### src/rtl/jk_bank_arbiter.sv
// jk_bank_arbiter: shares a bank of WIDTH JK cells between two command
// requesters. Each accepted command becomes one cycle of J/K drive on the
// target cell, followed by a read-back of that cell's Q as a response.
//
// Optional feature macro: JK_ARB_CHECK_EN
//   When defined, adds output rsp_err, which flags a response whose Q does
//   not match the value the command should have produced.
//
// State table
//   state     | meaning
//   S_IDLE    | waiting for a request; ready asserted to the granted port
//   S_DRIVE   | registered J/K drive on the target cell for one cycle
//   S_CAPTURE | J/K released; target Q sampled into the response on exit
module jk_bank_arbiter #(
  parameter int WIDTH = 8,
  parameter int IDX_W = 3
) (
  input  logic             clk,
  input  logic             rst_n,
  input  logic             req0_valid,
  output logic             req0_ready,
  input  logic [IDX_W-1:0] req0_idx,
  input  logic [1:0]       req0_op,
  input  logic             req1_valid,
  output logic             req1_ready,
  input  logic [IDX_W-1:0] req1_idx,
  input  logic [1:0]       req1_op,
  output logic [WIDTH-1:0] jk_j,
  output logic [WIDTH-1:0] jk_k,
  input  logic [WIDTH-1:0] jk_q,
  output logic             rsp_valid,
  output logic             rsp_id,
  output logic             rsp_q
`ifdef JK_ARB_CHECK_EN
  ,
  output logic             rsp_err
`endif
);

  typedef enum logic [1:0] {
    S_IDLE    = 2'd0,
    S_DRIVE   = 2'd1,
    S_CAPTURE = 2'd2
  } state_t;

  localparam logic [1:0] OP_HOLD   = 2'b00;
  localparam logic [1:0] OP_SET    = 2'b01;
  localparam logic [1:0] OP_RESET  = 2'b10;
  localparam logic [1:0] OP_TOGGLE = 2'b11;

  state_t           r_state;
  state_t           w_state_nxt;

  logic             r_last_grant;
  logic             r_id;
  logic [IDX_W-1:0] r_idx;
  logic             r_oor;

  logic [WIDTH-1:0] r_jk_j;
  logic [WIDTH-1:0] r_jk_k;
  logic [WIDTH-1:0] w_jk_j_nxt;
  logic [WIDTH-1:0] w_jk_k_nxt;
  logic [WIDTH-1:0] w_dec_j;
  logic [WIDTH-1:0] w_dec_k;

  logic             w_grant0;
  logic             w_grant1;
  logic             w_accept;
  logic             w_acc_id;
  logic [IDX_W-1:0] w_acc_idx;
  logic [1:0]       w_acc_op;
  logic             w_acc_oor;
  logic             w_q_sel;

  logic             r_rsp_valid;
  logic             r_rsp_id;
  logic             r_rsp_q;

  // Round-robin grant, only offered while idle. last_grant=1 after reset
  // so port 0 wins the first tie.
  always_comb begin
    w_grant0 = 1'b0;
    w_grant1 = 1'b0;
    if (r_state == S_IDLE) begin
      if (req0_valid && (!req1_valid || r_last_grant)) begin
        w_grant0 = 1'b1;
      end else if (req1_valid) begin
        w_grant1 = 1'b1;
      end
    end
  end

  assign w_accept   = w_grant0 | w_grant1;
  assign w_acc_id   = w_grant1;
  assign w_acc_idx  = w_grant1 ? req1_idx : req0_idx;
  assign w_acc_op   = w_grant1 ? req1_op  : req0_op;
  assign w_acc_oor  = (int'(w_acc_idx) >= WIDTH);
  assign req0_ready = w_grant0;
  assign req1_ready = w_grant1;

  // One-hot op decode for the accepted command; an out-of-range index
  // matches no bit, so such a command degenerates to hold.
  always_comb begin
    w_dec_j = '0;
    w_dec_k = '0;
    for (int i = 0; i < WIDTH; i++) begin
      if (w_acc_idx == IDX_W'(i)) begin
        w_dec_j[i] = w_acc_op[0];
        w_dec_k[i] = w_acc_op[1];
      end
    end
  end

  // Q of the latched target cell; out-of-range targets read as 0.
  always_comb begin
    w_q_sel = 1'b0;
    for (int i = 0; i < WIDTH; i++) begin
      if (!r_oor && (r_idx == IDX_W'(i))) begin
        w_q_sel = jk_q[i];
      end
    end
  end

  // Next-state and next J/K drive; J/K are nonzero only for the DRIVE cycle.
  always_comb begin
    w_state_nxt = r_state;
    w_jk_j_nxt  = '0;
    w_jk_k_nxt  = '0;
    case (r_state)
      S_IDLE: begin
        if (w_accept) begin
          w_state_nxt = S_DRIVE;
          w_jk_j_nxt  = w_dec_j;
          w_jk_k_nxt  = w_dec_k;
        end
      end
      S_DRIVE:   w_state_nxt = S_CAPTURE;
      S_CAPTURE: w_state_nxt = S_IDLE;
      default:   w_state_nxt = S_IDLE;
    endcase
  end

  // State register and registered J/K drive.
  always_ff @(posedge clk or negedge rst_n) begin
    if (!rst_n) begin
      r_state <= S_IDLE;
      r_jk_j  <= '0;
      r_jk_k  <= '0;
    end else begin
      r_state <= w_state_nxt;
      r_jk_j  <= w_jk_j_nxt;
      r_jk_k  <= w_jk_k_nxt;
    end
  end

  // Latch the accepted command and remember who was granted.
  always_ff @(posedge clk or negedge rst_n) begin
    if (!rst_n) begin
      r_last_grant <= 1'b1;
      r_id         <= 1'b0;
      r_idx        <= '0;
      r_oor        <= 1'b0;
    end else if (w_accept) begin
      r_last_grant <= w_acc_id;
      r_id         <= w_acc_id;
      r_idx        <= w_acc_idx;
      r_oor        <= w_acc_oor;
    end
  end

  // Response: sampled on the CAPTURE exit edge, valid for one cycle.
  always_ff @(posedge clk or negedge rst_n) begin
    if (!rst_n) begin
      r_rsp_valid <= 1'b0;
      r_rsp_id    <= 1'b0;
      r_rsp_q     <= 1'b0;
    end else begin
      r_rsp_valid <= (r_state == S_CAPTURE);
      if (r_state == S_CAPTURE) begin
        r_rsp_id <= r_id;
        r_rsp_q  <= w_q_sel;
      end
    end
  end

  assign jk_j      = r_jk_j;
  assign jk_k      = r_jk_k;
  assign rsp_valid = r_rsp_valid;
  assign rsp_id    = r_rsp_id;
  assign rsp_q     = r_rsp_q;

`ifdef JK_ARB_CHECK_EN
  logic       r_pre;
  logic [1:0] r_op;
  logic       w_pre_sel;
  logic       w_exp_q;
  logic       r_rsp_err;

  // Pre-command Q of the target being accepted.
  always_comb begin
    w_pre_sel = 1'b0;
    for (int i = 0; i < WIDTH; i++) begin
      if (w_acc_idx == IDX_W'(i)) begin
        w_pre_sel = jk_q[i];
      end
    end
  end

  // Value the cell should hold once the command has been applied.
  always_comb begin
    w_exp_q = r_pre;
    case (r_op)
      OP_HOLD:   w_exp_q = r_pre;
      OP_SET:    w_exp_q = 1'b1;
      OP_RESET:  w_exp_q = 1'b0;
      OP_TOGGLE: w_exp_q = ~r_pre;
      default:   w_exp_q = r_pre;
    endcase
  end

  // Latch pre-value and effective op; out-of-range commands act as hold.
  always_ff @(posedge clk or negedge rst_n) begin
    if (!rst_n) begin
      r_pre <= 1'b0;
      r_op  <= OP_HOLD;
    end else if (w_accept) begin
      r_pre <= w_pre_sel;
      r_op  <= w_acc_oor ? OP_HOLD : w_acc_op;
    end
  end

  // Error flag travels with rsp_valid; never raised for out-of-range targets.
  always_ff @(posedge clk or negedge rst_n) begin
    if (!rst_n) begin
      r_rsp_err <= 1'b0;
    end else if (r_state == S_CAPTURE) begin
      r_rsp_err <= !r_oor && (w_q_sel != w_exp_q);
    end else begin
      r_rsp_err <= 1'b0;
    end
  end

  assign rsp_err = r_rsp_err;
`endif

endmodule
### config.mk
export PLATFORM = asap7
export DESIGN_NAME = jk_bank_arbiter
export DESIGN_NICKNAME = d
export VERILOG_FILES = /design/src/rtl/jk_bank_arbiter.sv
export SDC_FILE = /design/constraint.sdc
export NUM_CORES = 1
export LEC_CHECK = 0
export ABC_AREA = 1
export BUFFER_PORTS_ARGS = -buffer_cell BUFx2_ASAP7_75t_R
export CAP_MARGIN = 20
export CORE_MARGIN = 3
export CORE_UTILIZATION = 30
export CORNER = BC
export CTS_CLUSTER_DIAMETER = 8
export DETAILED_ROUTE_END_ITERATION = 8
export GPL_TIMING_DRIVEN = 0
export PLACE_DENSITY = 0.54
export SLEW_MARGIN = 20
export SYNTH_ARGS = -nofsm -noshare
export SYNTH_HDL_FRONTEND = slang
export SYNTH_SLANG_ARGS = --single-unit
### constraint.sdc
# times in ps, capacitances in fF
create_clock -name clk -period 190 [get_ports clk]
set_input_delay 19 -clock clk [delete_from_list [all_inputs] [get_ports clk]]
set_output_delay 19 -clock clk [all_outputs]
set_load 0.5 [all_outputs]
After elaboration in Yosys (flattened, before gate mapping)
Cells that the tools add are included.
{"block": "word_totals", "in_bits": 22, "ff_bits": 26, "out_inout_bits": 21}
{"block": "classes", "muxes": 37, "n_eq_ne": 17, "n_reduce_logical": 6, "bitwise": 1}
{"operator": "$mux 8", "count": 4}
{"operator": "$mux 1", "count": 29}
{"operator": "$eq 3x3->1 const B", "count": 8}
{"operator": "$eq 3x2->1 const B", "count": 4}
{"operator": "$eq 3x1->1 const B", "count": 2}
{"operator": "$logic_not 3->1", "count": 2}
{"operator": "$mux 2", "count": 2}
{"operator": "$pmux 2 s2", "count": 1}
{"operator": "$mux 3", "count": 1}
{"operator": "$eq 2x1->1 const B", "count": 1}
{"operator": "$eq 2x2->1 const B", "count": 1}
{"operator": "$logic_not 2->1", "count": 1}
{"operator": "$ne 2x2->1 const B", "count": 1}
{"operator": "$logic_and 1x1->1", "count": 1}
{"operator": "$logic_not 1->1", "count": 1}
{"operator": "$logic_or 1x1->1", "count": 1}
{"operator": "$or 1x1->1", "count": 1}

Longest topological paths before layout
Gate-level depths: netlist (run 1).
{"block": "logic_depth", "depth_word": 10, "mapped_depth": 7}

Worst setup path before layout (run 1)
No wires, ideal clock.
{"block": "synth_timing", "path_type": "register -> register", "from": "register r_state[0]", "to": "register r_idx[2]", "arrival_ps": 180.5, "setup_ps": 14.7, "path_stages_with_launch": 7, "path_slack_ps": -5.2, "cell_sequence": "DFFASRHQNx1 NAND3x2 NOR2x2 NAND2x2 NAND2x2 INVx8 AO21x2"}
{"block": "synth_between", "elab_chain_len": 3}
{"item": "from (decl)", "line": "51", "rtl": "state_t r_state;"}
{"item": "from (signal assigned)", "line": "150", "rtl": "r_state <= w_state_nxt;"}
{"item": "$logic_not 2->1 (*)", "line": "84", "rtl": "if (r_state == S_IDLE) begin"}
{"item": "$mux 1 (*)", "line": "84"}
{"item": "net req1_ready", "line": "25", "rtl": "output logic req1_ready,"}
{"item": "$mux 3 / $or 1x1->1 (equally long branches)", "line": "95, 93"}
{"item": "to (signal assigned)", "line": "166", "rtl": "r_idx <= w_acc_idx;"}
{"item": "to (decl)", "line": "56", "rtl": "logic [IDX_W-1:0] r_idx;"}
The timed path passes the listed nets; every way through them passes the cells marked *.
A chain may end at the register's enable or synchronous reset.

Worst setup path after layout (run 1)
{"block": "layout_timing", "from": "register r_state[0]", "to": "register r_jk_k[7] (netlist: jk_k[7])"}
{"block": "layout_between", "elab_chain_len": 7}
{"item": "$logic_not 2->1 (*)", "line": "84, 129"}
{"item": "$mux 1", "line": "84"}
{"item": "$mux 3", "line": "95", "rtl": "assign w_acc_idx = w_grant1 ? req1_idx : req0_idx;"}
{"item": "$eq 3x3->1", "line": "107", "rtl": "if (w_acc_idx == IDX_W'(i)) begin"}
{"item": "$mux 1", "line": "107"}
{"item": "$mux 8", "line": "131", "rtl": "if (w_accept) begin"}
{"item": "$mux 8 (*)", "line": "129", "rtl": "case (r_state)"}
{"item": "net w_jk_k_nxt[7]", "line": "62", "rtl": "logic [WIDTH-1:0] w_jk_k_nxt;"}
{"item": "to (signal assigned)", "line": "152", "rtl": "r_jk_k <= w_jk_k_nxt;"}
{"item": "to (decl)", "line": "60", "rtl": "logic [WIDTH-1:0] r_jk_k;"}
Marked as above.

==> results of run 1 <==
## cell usage in the layout (no fill, tap or decap)
cell	Yosys	layout
NAND3x1	2	2
INVx8	1	1
NAND2x1	11	10
AND2x2	2	2
AOI21x1	1	1
INVx1	35	35
TIEHIx1	1	26
NAND2x2	6	7
OA21x2	6	6
BUFx3	0	10
BUFx2	1	47
AO21x2	1	1
NOR3x1	16	16
NOR2x1	6	5
AO21x1	6	6
OR2x2	1	1
BUFx6f	0	1
NOR2x2	1	2
BUFx8	0	1
OAI21x1	14	14
DFFASRHQNx1	26	26
INVx2	1	1
NAND3x2	1	1
## worst max-delay path, cell delays in order, from the launching register on
cell	delay, ps
DFFASRHQNx1	43
BUFx3	19
NAND3x2	22
NOR2x2	20
NAND2x2	13
NAND2x2	16
BUFx3	21
NOR3x1	9
## layer usage
| metal | track usage, % | vias up |
|---|---|---|
| M3 | 4.438 | 55 |
| M2 | 4.793 | 688 |
| M5 | 2.038 | 0 |
| M7 | 0 | - |
| M1 | - | 563 |
| M6 | 0 | 0 |
| M4 | 1.610 | 26 |
## metrics by stage
step / area, um2 / power [uW] / std cells
4_1_cts: 27.48 / 801.5 / 273
2_1_floorplan: 21.80 / 593.5 / 164
6_report: 28.10 / 812.5 / 280
5_1_grt: 28.10 / 850.3 / 280
3_3_place_gp: 26.55 / 670.5 / 264
3_5_place_dp: 26.55 / 672.1 / 264
## cells by family after synthesis
family | count (synthesis) | share of synthesized area [%]
compound gates | 28 | 14.48
buf+inv | 38 | 8.757
flops | 26 | 47.74
other cells | 1 | 0.2119
simple gates | 46 | 28.81
## power groups by stage
stage / Sequential (uW) / Clock (uW) / Combinational (uW)
after floorplan: 271 / 0 / 322
final: 255 / 105 / 452
after CTS: 255 / 107 / 439
after global placement: 277 / 0 / 394
after global routing: 258 / 113 / 480
after detailed placement: 276 / 0 / 396
## timing repair
item	4_1_cts	5_1_grt
setup endpoints to repair	19	10
endpoints found under the hold margin	25	0
gates resized for setup	1	0
hold buffers	1	0
setup buffers	4	7
pin swaps	3	1
## worst max-delay path by stage
stage                     from        to  slack [ps]
CTS                 r_state[0]  r_idx[2]         0.7
global route        r_state[0]   jk_j[7]         0.7
floorplan           r_state[0]  r_idx[2]          -3
global placement    r_state[0]  r_idx[2]         -17
finish              r_state[0]   jk_k[7]           8
detailed placement  r_state[0]  r_idx[2]         -16
## state kept, by name, summed over array words and instances (netlist names)
signal        count
r_idx             3
r_state           2
rsp_q             1
jk_k              8
r_last_grant      1
rsp_valid         1
rsp_id            1
r_id              1
jk_j              8
## cell type report
class	count	area, um2
tap	58	1.691
fill	385	36.60
clock buffer	4	0.3937
inverter	37	1.735
buffer	1	0.07290
sequential	26	9.856
multi-input combinational	74	9.054
timing repair buffer	54	4.155
tie	26	1.137
==> metrics.yaml, run 1 <==
drt:
  wirelength_um: 432
  drt.antenna.violating_nets: 0
  m2Wirelength_um: 158
  viasPerCell: 4.757
  firstDrtPassIters: 2
  dr.max_layer_used: "M5"
  routed-wl-m3_um: 180
  drc: 0
  vias: 1332
  wl_per_cell_um: 1.543
  drtIter0Drc: 38
  m4WireLength_um: 50
cts:
  cts_sinks: 26
  clock_latency_ps: 37
  clk_pin_slew_ps: 31
  htreeDepth: 1
  cts_buffers: 3
  cts_tree: "built"
  clockBufferDepth: 2
  cts_root_buffer: "BUFx2"
synthesis:
  ys_types: 20
  synth-seq-cells: 26
  yosys-top-cells-area: "DFFASRHQNx1, NOR3x1, OAI21x1"
  syn-cell-area_um2: 20.65
  async_reset_ff_share_pct: 100.0
  synth_ff_type: "DFFASRHQNx1"
  synth_top_cell_area_share_pct: 47.74
  seq_area_frac_synth_pct: 47.74
  yosysWarnings: 1
  syn_avg_cell_area_um2: 0.1485
  synth_cells: 139
  synth.most_common_cell: "INVx1"
  synthTopCellsByCount: "INVx1, DFFASRHQNx1, NOR3x1"
  synth_top_area_cell: "DFFASRHQNx1"
sta:
  rsz0062_at_grt: "false"
  finalSetupViolCount: 0
  layout_setup_ws_ps: 8.051
  max_freq_ghz: 5.496
  tightest_slew_ps: 82.23
  tns_ps: 0
  skew_ps: 3.443
  drv_slew: 0
  fin_crit_sh_pct: 95.76
  hold_ws_ps: 1.485
  finalHoldViolCount: 0
  slew_headroom_pct: 74.30
  period_needed_ps: 181.9
place:
  dpl_worst_slack_ps: -16.29
  hpwl_um: 369.9
  port-buffer-count: 42
  gp_congestion: 0.5167
die:
  fp-row-count: 29
  die_h_um: 14.30
  start_util_pct: 31.91
  io_pins: 43
  core_um2: 64.69
  die_area_um2: 204.3
  die_w_um: 14.30
worst_setup_path:
  r2r-end: "jk_k[7]"
  ff2ff_setup_slack_ps: 8
  ff2ff_path_depth: 7
  cp_max_fo: 7
  r2r_start: "r_state[0]"
  cp_data_arrival_time_ps: 205
  critPathLaunchType: "flip-flop"
  required_ps: 213
  criticalPathCategory: "reg -> reg"
  cp-end-kind: "flip-flop"
grt:
  grt_pass1_wl_um: 677
  grt_max_degree: 27
  grt_pass1_vias: 1293
  overflow: 0
  grt_usage_pct: 2.591
power:
  p_comb_share_pct: 55.7
  power.density_nw_per_um2: 28920
  sw_frac_of_total_pct: 43.42
  p_int_uw: 459.7
  ir_drop_v: 0.005081
  power.switching_uw: 352.8
  pwr-share-seq_pct: 31.4
  power_frac_clock_pct: 12.9
  p_leak_uw: 0.01187
final_layout:
  drive_gt1_share_pct: 36.49
  nNetsFinal: 245
  utilization_pct: 43.43
  area_growth_pct: 36.09
  diodes: 0
hold_path:
  worstHoldPathType: "in -> async"
run_status:
  status: "complete, no violations"
run:
  max_cap_viol_count: 0
(Power assumes the default switching activity.)
==> run 2, diff against run 1 <==
--- a/config.mk
+++ b/config.mk
@@ -8,13 +8,16 @@
 export ABC_AREA = 1
 export BUFFER_PORTS_ARGS = -buffer_cell BUFx2_ASAP7_75t_R
 export CAP_MARGIN = 20
-export CORE_MARGIN = 3
+export CELL_PAD_IN_SITES_DETAIL_PLACEMENT = 0
+export CELL_PAD_IN_SITES_GLOBAL_PLACEMENT = 1
+export CORE_ASPECT_RATIO = 2
+export CORE_MARGIN = 1
 export CORE_UTILIZATION = 30
 export CORNER = BC
 export CTS_CLUSTER_DIAMETER = 8
 export DETAILED_ROUTE_END_ITERATION = 8
 export GPL_TIMING_DRIVEN = 0
-export PLACE_DENSITY = 0.54
+export PLACE_DENSITY = 0.64
 export SLEW_MARGIN = 20
 export SYNTH_ARGS = -nofsm -noshare
 export SYNTH_HDL_FRONTEND = slang
==> run 2 against run 1 <==
Register-to-register slack improved by 2 ps; largest power group unchanged; first-iteration DRC count fell by 2.6%; clock power barely moved; setup slack improved by 0.80 ps; global-route usage rose by 2.0 points; cell count rose by 11%; critical path depth fell by 1; worst hold slack improved by 2.8 ps; clock skew fell by 1.6 ps; sequential share of layout area fell by 1.4 points; utilization fell by 0.15 points; via count rose by 1.4%.
==> metrics.yaml, run 2 (synthesis gave the netlist of run 1 again) <==
final_layout:
  drive_gt1_share_pct: 37.95
  nNetsFinal: 247
  fillers: 344
  final_cell_mix: "BUFx2, INVx1, DFFASRHQNx1, TIEHIx1, NOR3x1"
  diodes: 0
  design_area_um2: 29.31
  register_area_um2: 9.856
  area_growth_pct: 41.95
  multi_input_area_um2: 9.054
  layout_commonest_cell: "BUFx2"
sta:
  rsz0062_at_grt: "false"
  finalSetupViolCount: 0
  slew_headroom_pct: 79.39
  drv_slew: 0
  period_needed_ps: 181.1
  tightest_slew_ps: 65.95
  fin_crit_sh_pct: 95.34
  finalHoldViolCount: 0
  max_freq_ghz: 5.520
  skew_ps: 1.851
  layout_setup_ws_ps: 8.854
  tns_ps: 0
worst_setup_path:
  crit_chain: "BUFx6f -> NAND2x2 -> INVx2 -> NAND2x2 -> INVx2 -> BUFx2"
  required_ps: 171
  critPathLaunchType: "flip-flop"
  cp_max_fo: 5
  path_depth: 6
  ff2ff_path_depth: 7
  cp_data_arrival_time_ps: 162
  criticalPathCategory: "reg -> out"
  crit_path_top_delay_cell: "DFFASRHQNx1"
  cp-end-kind: "primary output"
  slowest_delay_ps: 44
  crit_family: "buffers and inverters"
  path_buf_inv: 4
die:
  core_um2: 67.71
  die_h_um: 13.73
  start_util_pct: 30.49
  die_area_um2: 108.0
  io_pins: 43
  fp-row-count: 43
  die_w_um: 7.865
drt:
  m4WireLength_um: 25
  drc: 0
  m2Wirelength_um: 98
  drt.antenna.violating_nets: 0
  wl_per_cell_um: 1.155
  vias: 1351
  drtIter0Drc: 37
  firstDrtPassIters: 2
  viasPerCell: 4.358
  wirelength_um: 358
  routed-wl-m3_um: 210
place:
  dpl_worst_slack_ps: -15.69
  gp_congestion: 0.4958
  placed_cell_area_um2: 27.37
  hpwl_um: 301.3
  port-buffer-count: 42
grt:
  grt_max_degree: 21
  grt_usage_pct: 4.546
  grt_pass1_wl_um: 604
  overflow: 0
  grt_pass1_vias: 1397
hold_path:
  worstHoldPathType: "in -> reg"
  hold_depth: 4
cts:
  clk_pin_slew_ps: 19
  cts_tree: "built"
  clock_latency_ps: 40
  cts_root_buffer: "BUFx4"
  clockBufferDepth: 2
  htreeDepth: 1
  cts_sinks: 26
  cts_buffers: 3
power:
  power.density_nw_per_um2: 27910
  ir_drop_v: 0.01028
  p_leak_uw: 0.01229
  finalPower_uw: 818.1
run:
  max_cap_viol_count: 0
run_status:
  status: "complete, no violations"
[run 2: cell types whose count changed in the layout (fill, tap and decap cells not counted), sizes merged]
| cell | previous run | this run |
|---|---|---|
| BUF | 59 | 60 |
| INV | 37 | 38 |
[run 2: layer usage]
metal,GRT usage [%],part of all wire (%)
M7,0,0
M5,2.559,6.4
M3,10.64,59
M4,1.714,7.0
M2,6.889,27
M6,0,0
[run 2: worst reg2reg max path, stage delays in order, from the launching register on]
cell and delay (ps):
DFFASRHQNx1 44, BUFx6f 18, NAND2x2 13, NOR2x2 16
NAND2x2 20, OAI21x1 16, NAND2x2 24, NOR3x1 22
[run 2: worst paths after layout]
kind | start | endpoint | slack [ps]
setup / recovery | r_state[0] | req0_ready | 9
hold / removal | jk_q[3] | rsp_q | 4
setup reg to reg | r_state[0] | jk_j[6] | 10
hold reg to reg | r_id | r_id | 41
max in group asynchronous | rst_n | jk_j[2] | 138
min in group asynchronous | rst_n | jk_k[7] | 7
[run 2: timing repair]
item / 4_1_cts / 5_1_grt
hold buffers: 3 / 0
gates resized for setup: 2 / 1
hold endpoints to repair: 25 / 0
setup buffers: 10 / 1
setup endpoints to repair: 17 / 1
pin swaps: 4 / 1
[run 2: power by group]
part	total [uW]	switching, uW	internal (uW)
combinational	457	261	196
clock	102	61.4	41.0
sequential	259	33.3	226
[run 2: final cells by class]
type	count	share of cell area [%]
buffer	1	0.2488
clock buffer	3	1.045
clock inverter	1	0.2488
inverter	37	6.020
multi-input combinational	74	30.90
sequential	26	33.63
tap	86	8.557
tie	26	3.881
timing repair buffer	56	15.47
[run 2: through the flow]
| step | util, % | hold WS, ps | instances |
|---|---|---|---|
| floorplan | - | -6.792 | 164 |
| global placement | 40.42 | 34.40 | 292 |
| detailed placement | 40.42 | 33.52 | 292 |
| CTS | 43.13 | 3.420 | 309 |
| global route | 43.28 | 4.217 | 310 |
| finish | 43.28 | 4.300 | 310 |
